### config.mk
export PLATFORM = ihp-sg13g2
export DESIGN_NAME = ped_request_ctrl
export DESIGN_NICKNAME = d
export VERILOG_FILES = /design/src/rtl/traffic_pkg.sv /design/src/rtl/btn_debounce.sv /design/src/rtl/ped_request_ctrl.sv
export SDC_FILE = /design/constraint.sdc
export NUM_CORES = 1
export LEC_CHECK = 0
export BUFFER_PORTS_ARGS = -buffer_cell sg13g2_buf_2
export CAP_MARGIN = 20
export CORE_MARGIN = 20
export CORE_UTILIZATION = 55
export CTS_CLUSTER_DIAMETER = 150
export DETAILED_ROUTE_END_ITERATION = 7
export PLACE_DENSITY = 0.86
export SYNTH_ARGS = -nofsm -noshare
export SYNTH_HDL_FRONTEND = slang
export SYNTH_SLANG_ARGS = --single-unit
### constraint.sdc
create_clock -name clk -period 1.3 [get_ports clk]
set_input_delay 0.065 -clock clk [delete_from_list [all_inputs] [get_ports clk]]
set_output_delay 0.065 -clock clk [all_outputs]
set_load 0.05 [all_outputs]
### src/rtl/traffic_pkg.sv
// Shared definitions for the intersection controllers: pedestrian request
// states, default timing constants and the light-state encoding used by the
// traffic-light FSM.
package traffic_pkg;

  // Pedestrian request controller states.
  typedef enum logic [1:0] {
    IDLE    = 2'b00,
    PENDING = 2'b01,
    WALK    = 2'b10,
    COOL    = 2'b11
  } ped_state_t;

  // Light-state encoding shared with the traffic-light FSM.
  typedef enum logic [1:0] {
    Green  = 2'b00,
    Yellow = 2'b01,
    Red    = 2'b10
  } light_state_t;

  // Default timing, in ms_tick samples and sec_tick seconds.
  localparam int unsigned DEF_DB_TICKS = 20;
  localparam int unsigned DEF_WALK_S   = 10;
  localparam int unsigned DEF_COOL_S   = 15;
  localparam int unsigned DEF_CNT_W    = 6;

  // Width needed to count 0..n-1, never less than one bit.
  function automatic int unsigned cnt_width(input int unsigned n);
    return (n > 1) ? $clog2(n) : 1;
  endfunction

endpackage

### src/rtl/btn_debounce.sv
// Push-button front end: 2-flop synchroniser, level debounce sampled on
// ms_tick, and a one-clk press pulse on each accepted 0->1 transition.
module btn_debounce
  import traffic_pkg::*;
#(
  parameter int unsigned DB_TICKS = DEF_DB_TICKS
) (
  input  logic clk,
  input  logic rst,
  input  logic ms_tick,
  input  logic btn_raw,
  output logic press
);

  localparam int unsigned CntW = cnt_width(DB_TICKS);
  localparam logic [CntW-1:0] CntLast = CntW'(DB_TICKS - 1);

  logic            sync_q1;
  logic            btn_s;
  logic            btn_db;
  logic [CntW-1:0] db_cnt;

  // Two-flop synchroniser for the asynchronous button input.
  always_ff @(posedge clk or posedge rst) begin
    if (rst) begin
      sync_q1 <= 1'b0;
      btn_s   <= 1'b0;
    end else begin
      sync_q1 <= btn_raw;
      btn_s   <= sync_q1;
    end
  end

  // Accept a new level only after DB_TICKS consecutive differing samples;
  // press fires in the same clk the debounced level rises.
  always_ff @(posedge clk or posedge rst) begin
    if (rst) begin
      btn_db <= 1'b0;
      db_cnt <= '0;
      press  <= 1'b0;
    end else begin
      press <= 1'b0;
      if (ms_tick) begin
        if (btn_s != btn_db) begin
          if (db_cnt == CntLast) begin
            btn_db <= btn_s;
            db_cnt <= '0;
            press  <= btn_s;
          end else begin
            db_cnt <= db_cnt + 1'b1;
          end
        end else begin
          db_cnt <= '0;
        end
      end
    end
  end

endmodule

### src/rtl/ped_request_ctrl.sv
// Pedestrian-crossing request front end. Debounces the push-button, raises
// ped_req towards the light controller, times the walk phase and a cooldown,
// and drives the WAIT/WALK indicators.
// Build option: define PED_WAIT_BLINK_EN to blink wait_led at 0.5 Hz while a
// request is pending; otherwise wait_led is steady while pending.
module ped_request_ctrl
  import traffic_pkg::*;
#(
  parameter int unsigned DB_TICKS = DEF_DB_TICKS,
  parameter int unsigned WALK_S   = DEF_WALK_S,
  parameter int unsigned COOL_S   = DEF_COOL_S,
  parameter int unsigned CNT_W    = DEF_CNT_W
) (
  input  logic             clk,
  input  logic             rst,
  input  logic             ms_tick,
  input  logic             sec_tick,
  input  logic             btn_raw,
  input  logic             ped_ack,
  output logic             ped_req,
  output logic             walk_led,
  output logic             wait_led,
  output logic [CNT_W-1:0] walk_cnt,
  output logic             busy
);

  localparam logic [CNT_W-1:0] WalkLoad = CNT_W'(WALK_S);
  localparam logic [CNT_W-1:0] CoolLoad = CNT_W'(COOL_S);
  localparam logic [CNT_W-1:0] CntOne   = CNT_W'(1);

  ped_state_t       state;
  logic [CNT_W-1:0] sec_cnt;
  logic             press;

  btn_debounce #(
    .DB_TICKS (DB_TICKS)
  ) u_btn_debounce (
    .clk     (clk),
    .rst     (rst),
    .ms_tick (ms_tick),
    .btn_raw (btn_raw),
    .press   (press)
  );

  // Request FSM with registered outputs; each output is written on the edge
  // that enters the state it belongs to.
  always_ff @(posedge clk or posedge rst) begin
    if (rst) begin
      state    <= IDLE;
      sec_cnt  <= '0;
      ped_req  <= 1'b0;
      walk_led <= 1'b0;
      wait_led <= 1'b0;
      walk_cnt <= '0;
      busy     <= 1'b0;
    end else begin
      case (state)
        IDLE: begin
          // A press beats a stray ack arriving in the same clk.
          if (press) begin
            state    <= PENDING;
            ped_req  <= 1'b1;
            wait_led <= 1'b1;
            busy     <= 1'b1;
          end
        end

        PENDING: begin
          if (ped_ack) begin
            state    <= WALK;
            sec_cnt  <= WalkLoad;
            walk_cnt <= WalkLoad;
            ped_req  <= 1'b0;
            wait_led <= 1'b0;
            walk_led <= 1'b1;
          end
`ifdef PED_WAIT_BLINK_EN
          else if (sec_tick) begin
            wait_led <= ~wait_led;
          end
`endif
        end

        WALK: begin
          if (sec_tick) begin
            // <= 1 also covers a zero-length walk, so the count never wraps.
            if (sec_cnt <= CntOne) begin
              state    <= COOL;
              sec_cnt  <= CoolLoad;
              walk_led <= 1'b0;
              walk_cnt <= '0;
            end else begin
              sec_cnt  <= sec_cnt - CntOne;
              walk_cnt <= sec_cnt - CntOne;
            end
          end
        end

        COOL: begin
          // A zero-length cooldown leaves on the next clk without a tick.
          if (sec_cnt == '0) begin
            state <= IDLE;
            busy  <= 1'b0;
          end else if (sec_tick) begin
            if (sec_cnt == CntOne) begin
              state   <= IDLE;
              sec_cnt <= '0;
              busy    <= 1'b0;
            end else begin
              sec_cnt <= sec_cnt - CntOne;
            end
          end
        end

        default: begin
          state    <= IDLE;
          sec_cnt  <= '0;
          ped_req  <= 1'b0;
          walk_led <= 1'b0;
          wait_led <= 1'b0;
          walk_cnt <= '0;
          busy     <= 1'b0;
        end
      endcase
    end
  end

endmodule

==> results of run 1 <==
## through the flow
stage	setup WS, ps	instances	util, %
after global placement	247	163	64.5
after CTS	181	171	66.3
after detailed placement	206	163	64.5
final	157	171	66.3
after floorplan	307	144	-
after global routing	68.9	171	66.3
## layer usage
metal   part of all wire [%]  routed length [µm]  vias to the layer above  track usage, %
Metal5                     0                   0                        -               0
Metal3                    45                1820                       36            8.53
Metal2                    51                2040                      516            13.4
Metal1                     -                   -                      577               -
Metal4                   4.0                 159                        0          0.0442
## worst max-delay path, cell delays in order (launching register included)
cell	delay (ps)
dfrbpq_1	260
or4_1	290
nor2_2	120
buf_1	160
a221oi_1	100
a21o_1	120
## layout make-up
| cell class | count | area share [%] |
|---|---|---|
| Timing Repair Buffer | 24 | 7.98 |
| Multi-Input combinational cell | 105 | 39.8 |
| Clock buffer | 5 | 1.72 |
| Inverter | 9 | 1.86 |
| Clock inverter | 2 | 0.413 |
| Sequential cell | 26 | 48.3 |
## power breakdown
part | internal, µW | total, µW | switching [µW]
registers | 1070 | 1080 | 10.7
logic | 21.2 | 48.9 | 27.6
clock network | 82.0 | 242 | 159
## placed cells by master (no fill, tap or decap), types with 8 or more instances in the layout
cell type  count
and2_1         8
inv_1         11
nand2b_1       8
buf_2         20
dfrbpq_1      26
buf_1          8
a21oi_1       11
nand2_1       14
a21o_1         8
o21ai_1       14
## synthesized netlist by cell type (all sizes together)
cell type,instances
a21o,8
a21oi,11
a221oi,2
a22oi,6
and2,8
buf,4
dfrbpq,26
inv,9
mux2,3
nand2,14
nand2b,8
nand3,4
nand3b,2
nand4,1
nor2,8
nor2b,2
nor3,6
nor4,3
o21ai,14
or3,1
or4,1
xnor2,3
## kinds of logic after synthesis
family	share of synthesized area [%]
AND/OR/NAND/NOR	21.9
AO/OA/AOI/OAI	17.6
flip-flops	53.0
buffers and inverters	3.40
XOR/XNOR	1.81
multiplexers	2.34
## repair_timing
item	in CTS	in global routing
hold endpoints to repair	1	0
setup endpoints to repair	0	0
hold buffers	1	0
gates resized for setup	0	0
## sequential cells by signal (all words and copies together) (netlist names)
name                    flops
walk_led                    1
u_btn_debounce.db_cnt       5
state                       2
sec_cnt                     6
walk_cnt                    6
wait_led                    1
busy                        1
u_btn_debounce.sync_q1      1
u_btn_debounce.btn_db       1
u_btn_debounce.press        1
u_btn_debounce.btn_s        1
## worst max path at each step
stage	to	slack (ps)	cells after the start
after floorplan	sec_cnt[0]	310	4
after global placement	sec_cnt[4]	250	5
after detailed placement	sec_cnt[4]	210	5
after CTS	sec_cnt[4]	180	5
after global routing	walk_cnt[3]	70	4
final	sec_cnt[4]	160	5
==> metrics.csv, run 1 <==
metric,value,unit
status,"finished, final reports clean",
Worst-Margin Slew,305,ps
Die Wd,106,µm
TritonCTS clock tree,done,
die area,11300,µm²
CP Max Fanout,7,
initial antenna violation count,0,
Worst Setup Path Type,reg2reg,
CP required,1400,ps
"Net Count, Synth",150,
post-synth top area share,53.0,%
ranking of synthesized cells by area,"dfrbpq_1, o21ai_1, nand2_1, a21o_1, a21oi_1",
Critical Path Source,sec_cnt[2],
Layout Nets,177,
R2R depth,5,
multi-input logic area,1050,µm²
final period utilization,87.9,%
register bit total from synthesis,26,
Avg Synthesized Cell Area,16.7,µm²
minimum clock period,1140,ps
Setup TNS Final,0,ps
Post-Syn Instances,144,
Hold Path Depth,4,
CTS root buffer,buf_2,
initial DRC count,51,
GR Util All Layers,5.34,%
worst skew pair latency,200,ps
Hold Slack,113,ps
Max Slew Vio Count,0,
Avg WL per Cell,23.5,µm
HPWL Detailed,3030,µm
Max Root-Sink Buffers,2,
RSZ-0062 raised after global routing,no,
hold endpoint,wait_led,
peak supply drop,4.43,mV
post-route antenna net violation count,0,
HP Class,in2reg,
die height,106,µm
post-layout instance area,2640,µm²
H-tree level count,2,
Reg2Reg Capture Point,sec_cnt[4],
Reg2Reg Launch Point,sec_cnt[2],
Max Fclk,875,MHz
Design Power,1370,µW
clk slew on worst S/H paths,70,ps
arrival time worst endpoint,1240,ps
sequential cell area fraction in the yosys report,53.0,%
global-route wire length before repair,6560,µm
cell taking the most area after synthesis,dfrbpq_1,
Post-CTS Setup Bufs,0,
Tap Count,0,
final setup fails,0,
Hold Path Origin,ped_ack,
synth warn,1,
number of iterations in the first detailed-routing pass,4,
Cell Pwr Density,520,nW/µm²
Sink Count,26,
I/O Pins,16,
Starting Density,60.4,%
Area Overhead vs Synth,9.74,%
synth unique cells,26,
share of cells above drive strength 1,14.0,%
Antenna diodes,0,
total area of sequential cells,1270,µm²
Max-cap violations,0,
grt total ovfl,0,
largest net degree at the start of global routing,9,
row cnt,16,
vias in the first global route,1142,
R2R setup slack,160,ps
"Hold Violations, Final",0,
Leak Pwr,0.0956,µW
Post-route DRC,0,
max-fanout violation count,0,
CTS Buf Count,5,
Core Area,3980,µm²
cell area after synthesis,2400,µm²
routability cong.,0.494,
drt total wl,4010,µm
# fillers,198,
slew margin rel.,87.8,%
Port-buffer cells,15,
DP Area,2570,µm²
startpoint type of the worst setup path,register,
clock skew,5.89,ps
via/cell ratio,6.60,
vias,1129,
CP Capture Type,register,
(Power assumes the default switching activity.)
==> run 2, diff against run 1 <==
- CORE_ASPECT_RATIO: unset -> 1.1
==> run 2 against run 1 <==
Count of clock-buffer cells in the layout unchanged. Final area unchanged. Flip-flop and latch count unchanged. Setup slack improved by 18 ps. Combinational power about the same. First-iteration DRC count increased to 2.9 times the previous value. Total power increased by 0.10%. Sequential share of layout area unchanged. Non-clock buffer count unchanged. Largest cell class unchanged.
==> metrics.csv, run 2 (synthesis gave the netlist of run 1 again) <==
metric,value,unit,change
Avg WL per Cell,23.4,µm,-0.20%
Setup TNS Final,0,ps,unchanged
share of cells above drive strength 1,14.0,%,unchanged
global-route wire length before repair,6440,µm,-1.9%
clock skew,12.6,ps,+6.70 ps
peak supply drop,4.92,mV,+11%
minimum clock period,1120,ps,-18.3 ps
initial DRC count,149,,+190%
HP Class,in2reg,,
HPWL Detailed,3140,µm,+3.6%
worst skew pair latency,210,ps,about the same
post-route antenna net violation count,0,,unchanged
vias,1117,,-1.1%
CTS root buffer,buf_2,,
Layout Nets,177,,unchanged
final setup fails,0,,unchanged
CP Max Fanout,7,,unchanged
post-layout instance area,2640,µm²,unchanged
largest net degree at the start of global routing,9,,unchanged
Slowest Stage Delay on Critical Path,280,ps,about the same
arrival time worst endpoint,1220,ps,-20 ps
number of iterations in the first detailed-routing pass,4,,unchanged
slew margin rel.,86.4,%,-1.4 points
vias in the first global route,1050,,-8.1%
largest registers,"sec_cnt: 6 flops, walk_cnt: 6 flops, u_btn_debounce.db_cnt: 5 flops",,
Max Root-Sink Buffers,2,,unchanged
row cnt,17,,+1
status,"finished, final reports clean",,
I/O Pins,16,,unchanged
RSZ-0062 raised after global routing,no,,
routability cong.,0.479,,-3.1%
max-fanout violation count,0,,unchanged
placed insts,163,,unchanged
final period utilization,86.5,%,-1.4 points
Sink Count,26,,unchanged
final core utilization,65.8,%,-0.54 points
die area,11300,µm²,about the same
most frequent cells in the layout,"dfrbpq_1, buf_2, nand2_1, o21ai_1",,
clk slew on worst S/H paths,80,ps,about the same
CTS Buf Count,5,,unchanged
Core Area,4010,µm²,+0.82%
WP buf/inv,1,,unchanged
Worst-Margin Slew,341,ps,+36.0 ps
via/cell ratio,6.53,,-1.1%
initial antenna violation count,0,,unchanged
crit path cell chain,or4_1 -> nor2_2 -> buf_1 -> nand2_1 -> a21o_1,,
Max Fclk,890,MHz,+1.6%
Die Wd,103,µm,-2.9%
Max Slew Vio Count,0,,unchanged
Cell Pwr Density,521,nW/µm²,+0.10%
family with the most delay on the worst path,simple AND/OR/NAND/NOR gates,,
drt total wl,4010,µm,-0.20%
CP Capture Type,register,,
DP Area,2570,µm²,unchanged
grt total ovfl,0,,unchanged
startpoint type of the worst setup path,register,,
Post-route DRC,0,,unchanged
Starting Density,60.0,%,-0.49 points
Area Overhead vs Synth,9.74,%,unchanged
GR Util All Layers,5.11,%,-0.24 points
Leak Pwr,0.100,µW,+4.6%
CP max stage cell,or4_1,,
Tap Count,0,,unchanged
TritonCTS clock tree,done,,
H-tree level count,2,,unchanged
die height,109,µm,+3.0%
"most common cell after layout, fill and taps aside",dfrbpq_1,,
"Hold Violations, Final",0,,unchanged
Post-CTS Setup Bufs,0,,unchanged
Worst Setup Path Type,reg2reg,,
Antenna diodes,0,,unchanged
fin cells,171,,unchanged
Port-buffer cells,15,,unchanged
CP required,1400,ps,about the same
Max-cap violations,0,,unchanged
## run 2: path summary, 6_finish.rpt
check	depth (start not counted)	slack, ps	endpoint	start
max	5	180	walk_led	sec_cnt[2]
min	3	110	sec_cnt[0]	sec_tick
max reg2reg	5	180	walk_led	sec_cnt[2]
min reg2reg	0	200	u_btn_debounce.btn_s	u_btn_debounce.sync_q1
max in group asynchronous	3	790	sec_cnt[1]	rst
min in group asynchronous	2	200	sec_cnt[4]	rst
## run 2: worst reg2reg max path, stage delays in order, from the launching register on
cell	delay (ps)
dfrbpq_1	260
or4_1	280
nor2_2	130
buf_1	140
nand2_1	70
a21o_1	130
## run 2: power breakdown
part	internal (µW)	switching, µW
clock	82.1	160
sequential	1070	11.6
combinational	20.8	28.1
total	1170	200
## run 2: final cells by class
class                           instances  area, µm²
Multi-Input combinational cell        105       1050
Inverter                                9       49.0
Timing Repair Buffer                   24        210
Sequential cell                        26       1270
Clock inverter                          2       10.9
Fill cell                             188       1370
Clock buffer                            5       45.4
## run 2: layer usage
metal | global-route usage [%] | vias up | wire (µm) | part of all wire, %
Metal1 | - | 578 | - | -
Metal2 | 14.7 | 491 | 2300 | 57
Metal3 | 6.65 | 48 | 1480 | 37
Metal4 | 0.170 | 0 | 227 | 5.7
Metal5 | 0 | - | 0 | 0
## run 2: per-stage QoR
step | total power [µW] | setup slack, ps | hold slack [ps]
floorplan | 1130 | 307 | 97.2
global placement | 1150 | 271 | 156
detailed placement | 1150 | 212 | 157
CTS | 1380 | 194 | 96.3
global route | 1410 | 102 | 85.6
finish | 1370 | 176 | 107
## run 2: repair_timing
action                    CTS  global route
hold endpoints to repair    1             0
gates resized for setup     0             0
hold buffers                1             0
==> run 3, diff against run 2 <==
- PLACE_DENSITY: 0.86 -> 0.78
==> run 3 against run 2 <==
Clock skew decreased by 4.4 ps. Sequential power about the same. Sequential share of layout area unchanged.
==> metrics.csv, run 3 (synthesis gave the netlist of run 1 again) <==
metric,value,unit,change
Critical Path Source,sec_cnt[2],,
Metal2 WL,2240,µm,-2.5%
Highest Signal Layer,Metal4,,
"Hold Violations, Final",0,,unchanged
CTS root buffer,buf_2,,
most frequent cells in the layout,"dfrbpq_1, buf_2, nand2_1, o21ai_1",,
Antenna diodes,0,,unchanged
crit path cell chain,or4_1 -> nor2_2 -> buf_1 -> nand2_1 -> a21o_1,,
Slowest Stage Delay on Critical Path,280,ps,about the same
Cell Pwr Density,521,nW/µm²,+0.14%
Die Wd,103,µm,unchanged
die height,109,µm,unchanged
startpoint type of the worst setup path,register,,
Starting Density,60.0,%,unchanged
R2R depth,5,,unchanged
worst skew pair latency,210,ps,about the same
Leak Pwr,0.0984,µW,-1.6%
Core Area,4010,µm²,unchanged
Metal3 Wirelength,1460,µm,-1.2%
largest registers,"sec_cnt: 6 flops, walk_cnt: 6 flops, u_btn_debounce.db_cnt: 5 flops",,
"most common cell after layout, fill and taps aside",dfrbpq_1,,
grt total ovfl,0,,unchanged
placed insts,163,,unchanged
Post-CTS Setup Bufs,0,,unchanged
Layout Nets,177,,unchanged
Hold Buf Count CTS,1,,unchanged
HP Class,in2reg,,
Setup TNS Final,0,ps,unchanged
status,"finished, final reports clean",,
drt total wl,4020,µm,+0.30%
Max Root-Sink Buffers,2,,unchanged
CP Capture Type,register,,
routability cong.,0.467,,-2.4%
vias,1149,,+2.9%
Reg2Reg Launch Point,sec_cnt[2],,
post-route antenna net violation count,0,,unchanged
clk slew on worst S/H paths,80,ps,about the same
H-tree level count,2,,unchanged
initial antenna violation count,0,,unchanged
WL Metal4,315,µm,+39%
largest net degree at the start of global routing,9,,unchanged
Sink Count,26,,unchanged
GR Util All Layers,5.35,%,+0.25 points
peak supply drop,4.04,mV,-18%
Post-route DRC,0,,unchanged
Max-cap violations,0,,unchanged
final period utilization,85.1,%,-1.4 points
arrival time worst endpoint,1210,ps,about the same
CP Max Fanout,7,,unchanged
TritonCTS clock tree,done,,
Max Slew Vio Count,0,,unchanged
slew margin rel.,86.4,%,about the same
global-route wire length before repair,6550,µm,+1.8%
R2R setup slack,190,ps,+20 ps
Reg2Reg Capture Point,walk_led,,
vias in the first global route,1062,,+1.1%
CP required,1400,ps,about the same
Worst Setup Path Type,reg2reg,,
Tap Count,0,,unchanged
via/cell ratio,6.72,,+2.9%
Area Overhead vs Synth,9.74,%,unchanged
CP max stage cell,or4_1,,
Avg WL per Cell,23.5,µm,+0.30%
CP Capture Point,walk_led,,
CTS Buf Count,5,,unchanged
Worst-Margin Slew,341,ps,-0.110 ps
fin cells,171,,unchanged
share of cells above drive strength 1,14.0,%,unchanged
row cnt,17,,unchanged
die area,11300,µm²,unchanged
HPWL Detailed,3160,µm,+0.79%
minimum clock period,1110,ps,-17.7 ps
I/O Pins,16,,unchanged
Hold Path Depth,2,,-1
RSZ-0062 raised after global routing,no,,
clock skew,8.18,ps,-4.41 ps
initial DRC count,101,,-32%
Max Fclk,904,MHz,+1.6%
max-fanout violation count,0,,unchanged
Post-CTS Resized,0,,unchanged
Port-buffer cells,15,,unchanged
# fillers,196,,+4.3%
number of iterations in the first detailed-routing pass,4,,unchanged
final setup fails,0,,unchanged
## run 3: report_power, final
part	total (µW)	switching (µW)	internal, µW
Clock	245	163	82.0
Combinational	48.5	27.2	21.3
Sequential	1080	11.3	1070
Total	1380	201	1170
## run 3: how the worst min path moves through the flow
stage	startpoint	endpoint	slack (ps)
final	ms_tick	u_btn_debounce.db_cnt[0]	100
after detailed placement	btn_raw	u_btn_debounce.sync_q1	160
after global routing	ms_tick	u_btn_debounce.db_cnt[0]	90
after CTS	rst	walk_cnt[5]	100
after floorplan	btn_raw	u_btn_debounce.sync_q1	100
after global placement	btn_raw	u_btn_debounce.sync_q1	160
## run 3: per-stage QoR
stage	worst slack (ps)	total power (µW)	utilization, %	instance area, µm²	hold slack [ps]
floorplan	307	1130	-	2400	97.2
global placement	264	1150	64.0	2570	156
detailed placement	228	1150	64.0	2570	156
CTS	190	1380	65.8	2640	97.4
global route	102	1410	65.8	2640	86.4
finish	193	1380	65.8	2640	104
## run 3: layer usage
metal   vias up  global-route usage, %
Metal3       57                   6.84
Metal1      577                      -
Metal4        0                  0.383
Metal5        -                      0
Metal2      515                   15.4
## run 3: cell type report
type                       count  area [µm²]  area share, %
multi-input combinational    105        1050           39.8
inverter                       9        49.0           1.86
timing repair buffer          24         210           7.98
clock inverter                 2        10.9          0.413
clock buffer                   5        45.4           1.72
sequential                    26        1270           48.3
## run 3: critical path, delay by kind of cell, from the launching register on
kind	cells	cell delay, ps
AND/OR/NAND/NOR	3	490
flip-flops	1	260
buffers and inverters	1	130
AO/OA/AOI/OAI	1	120
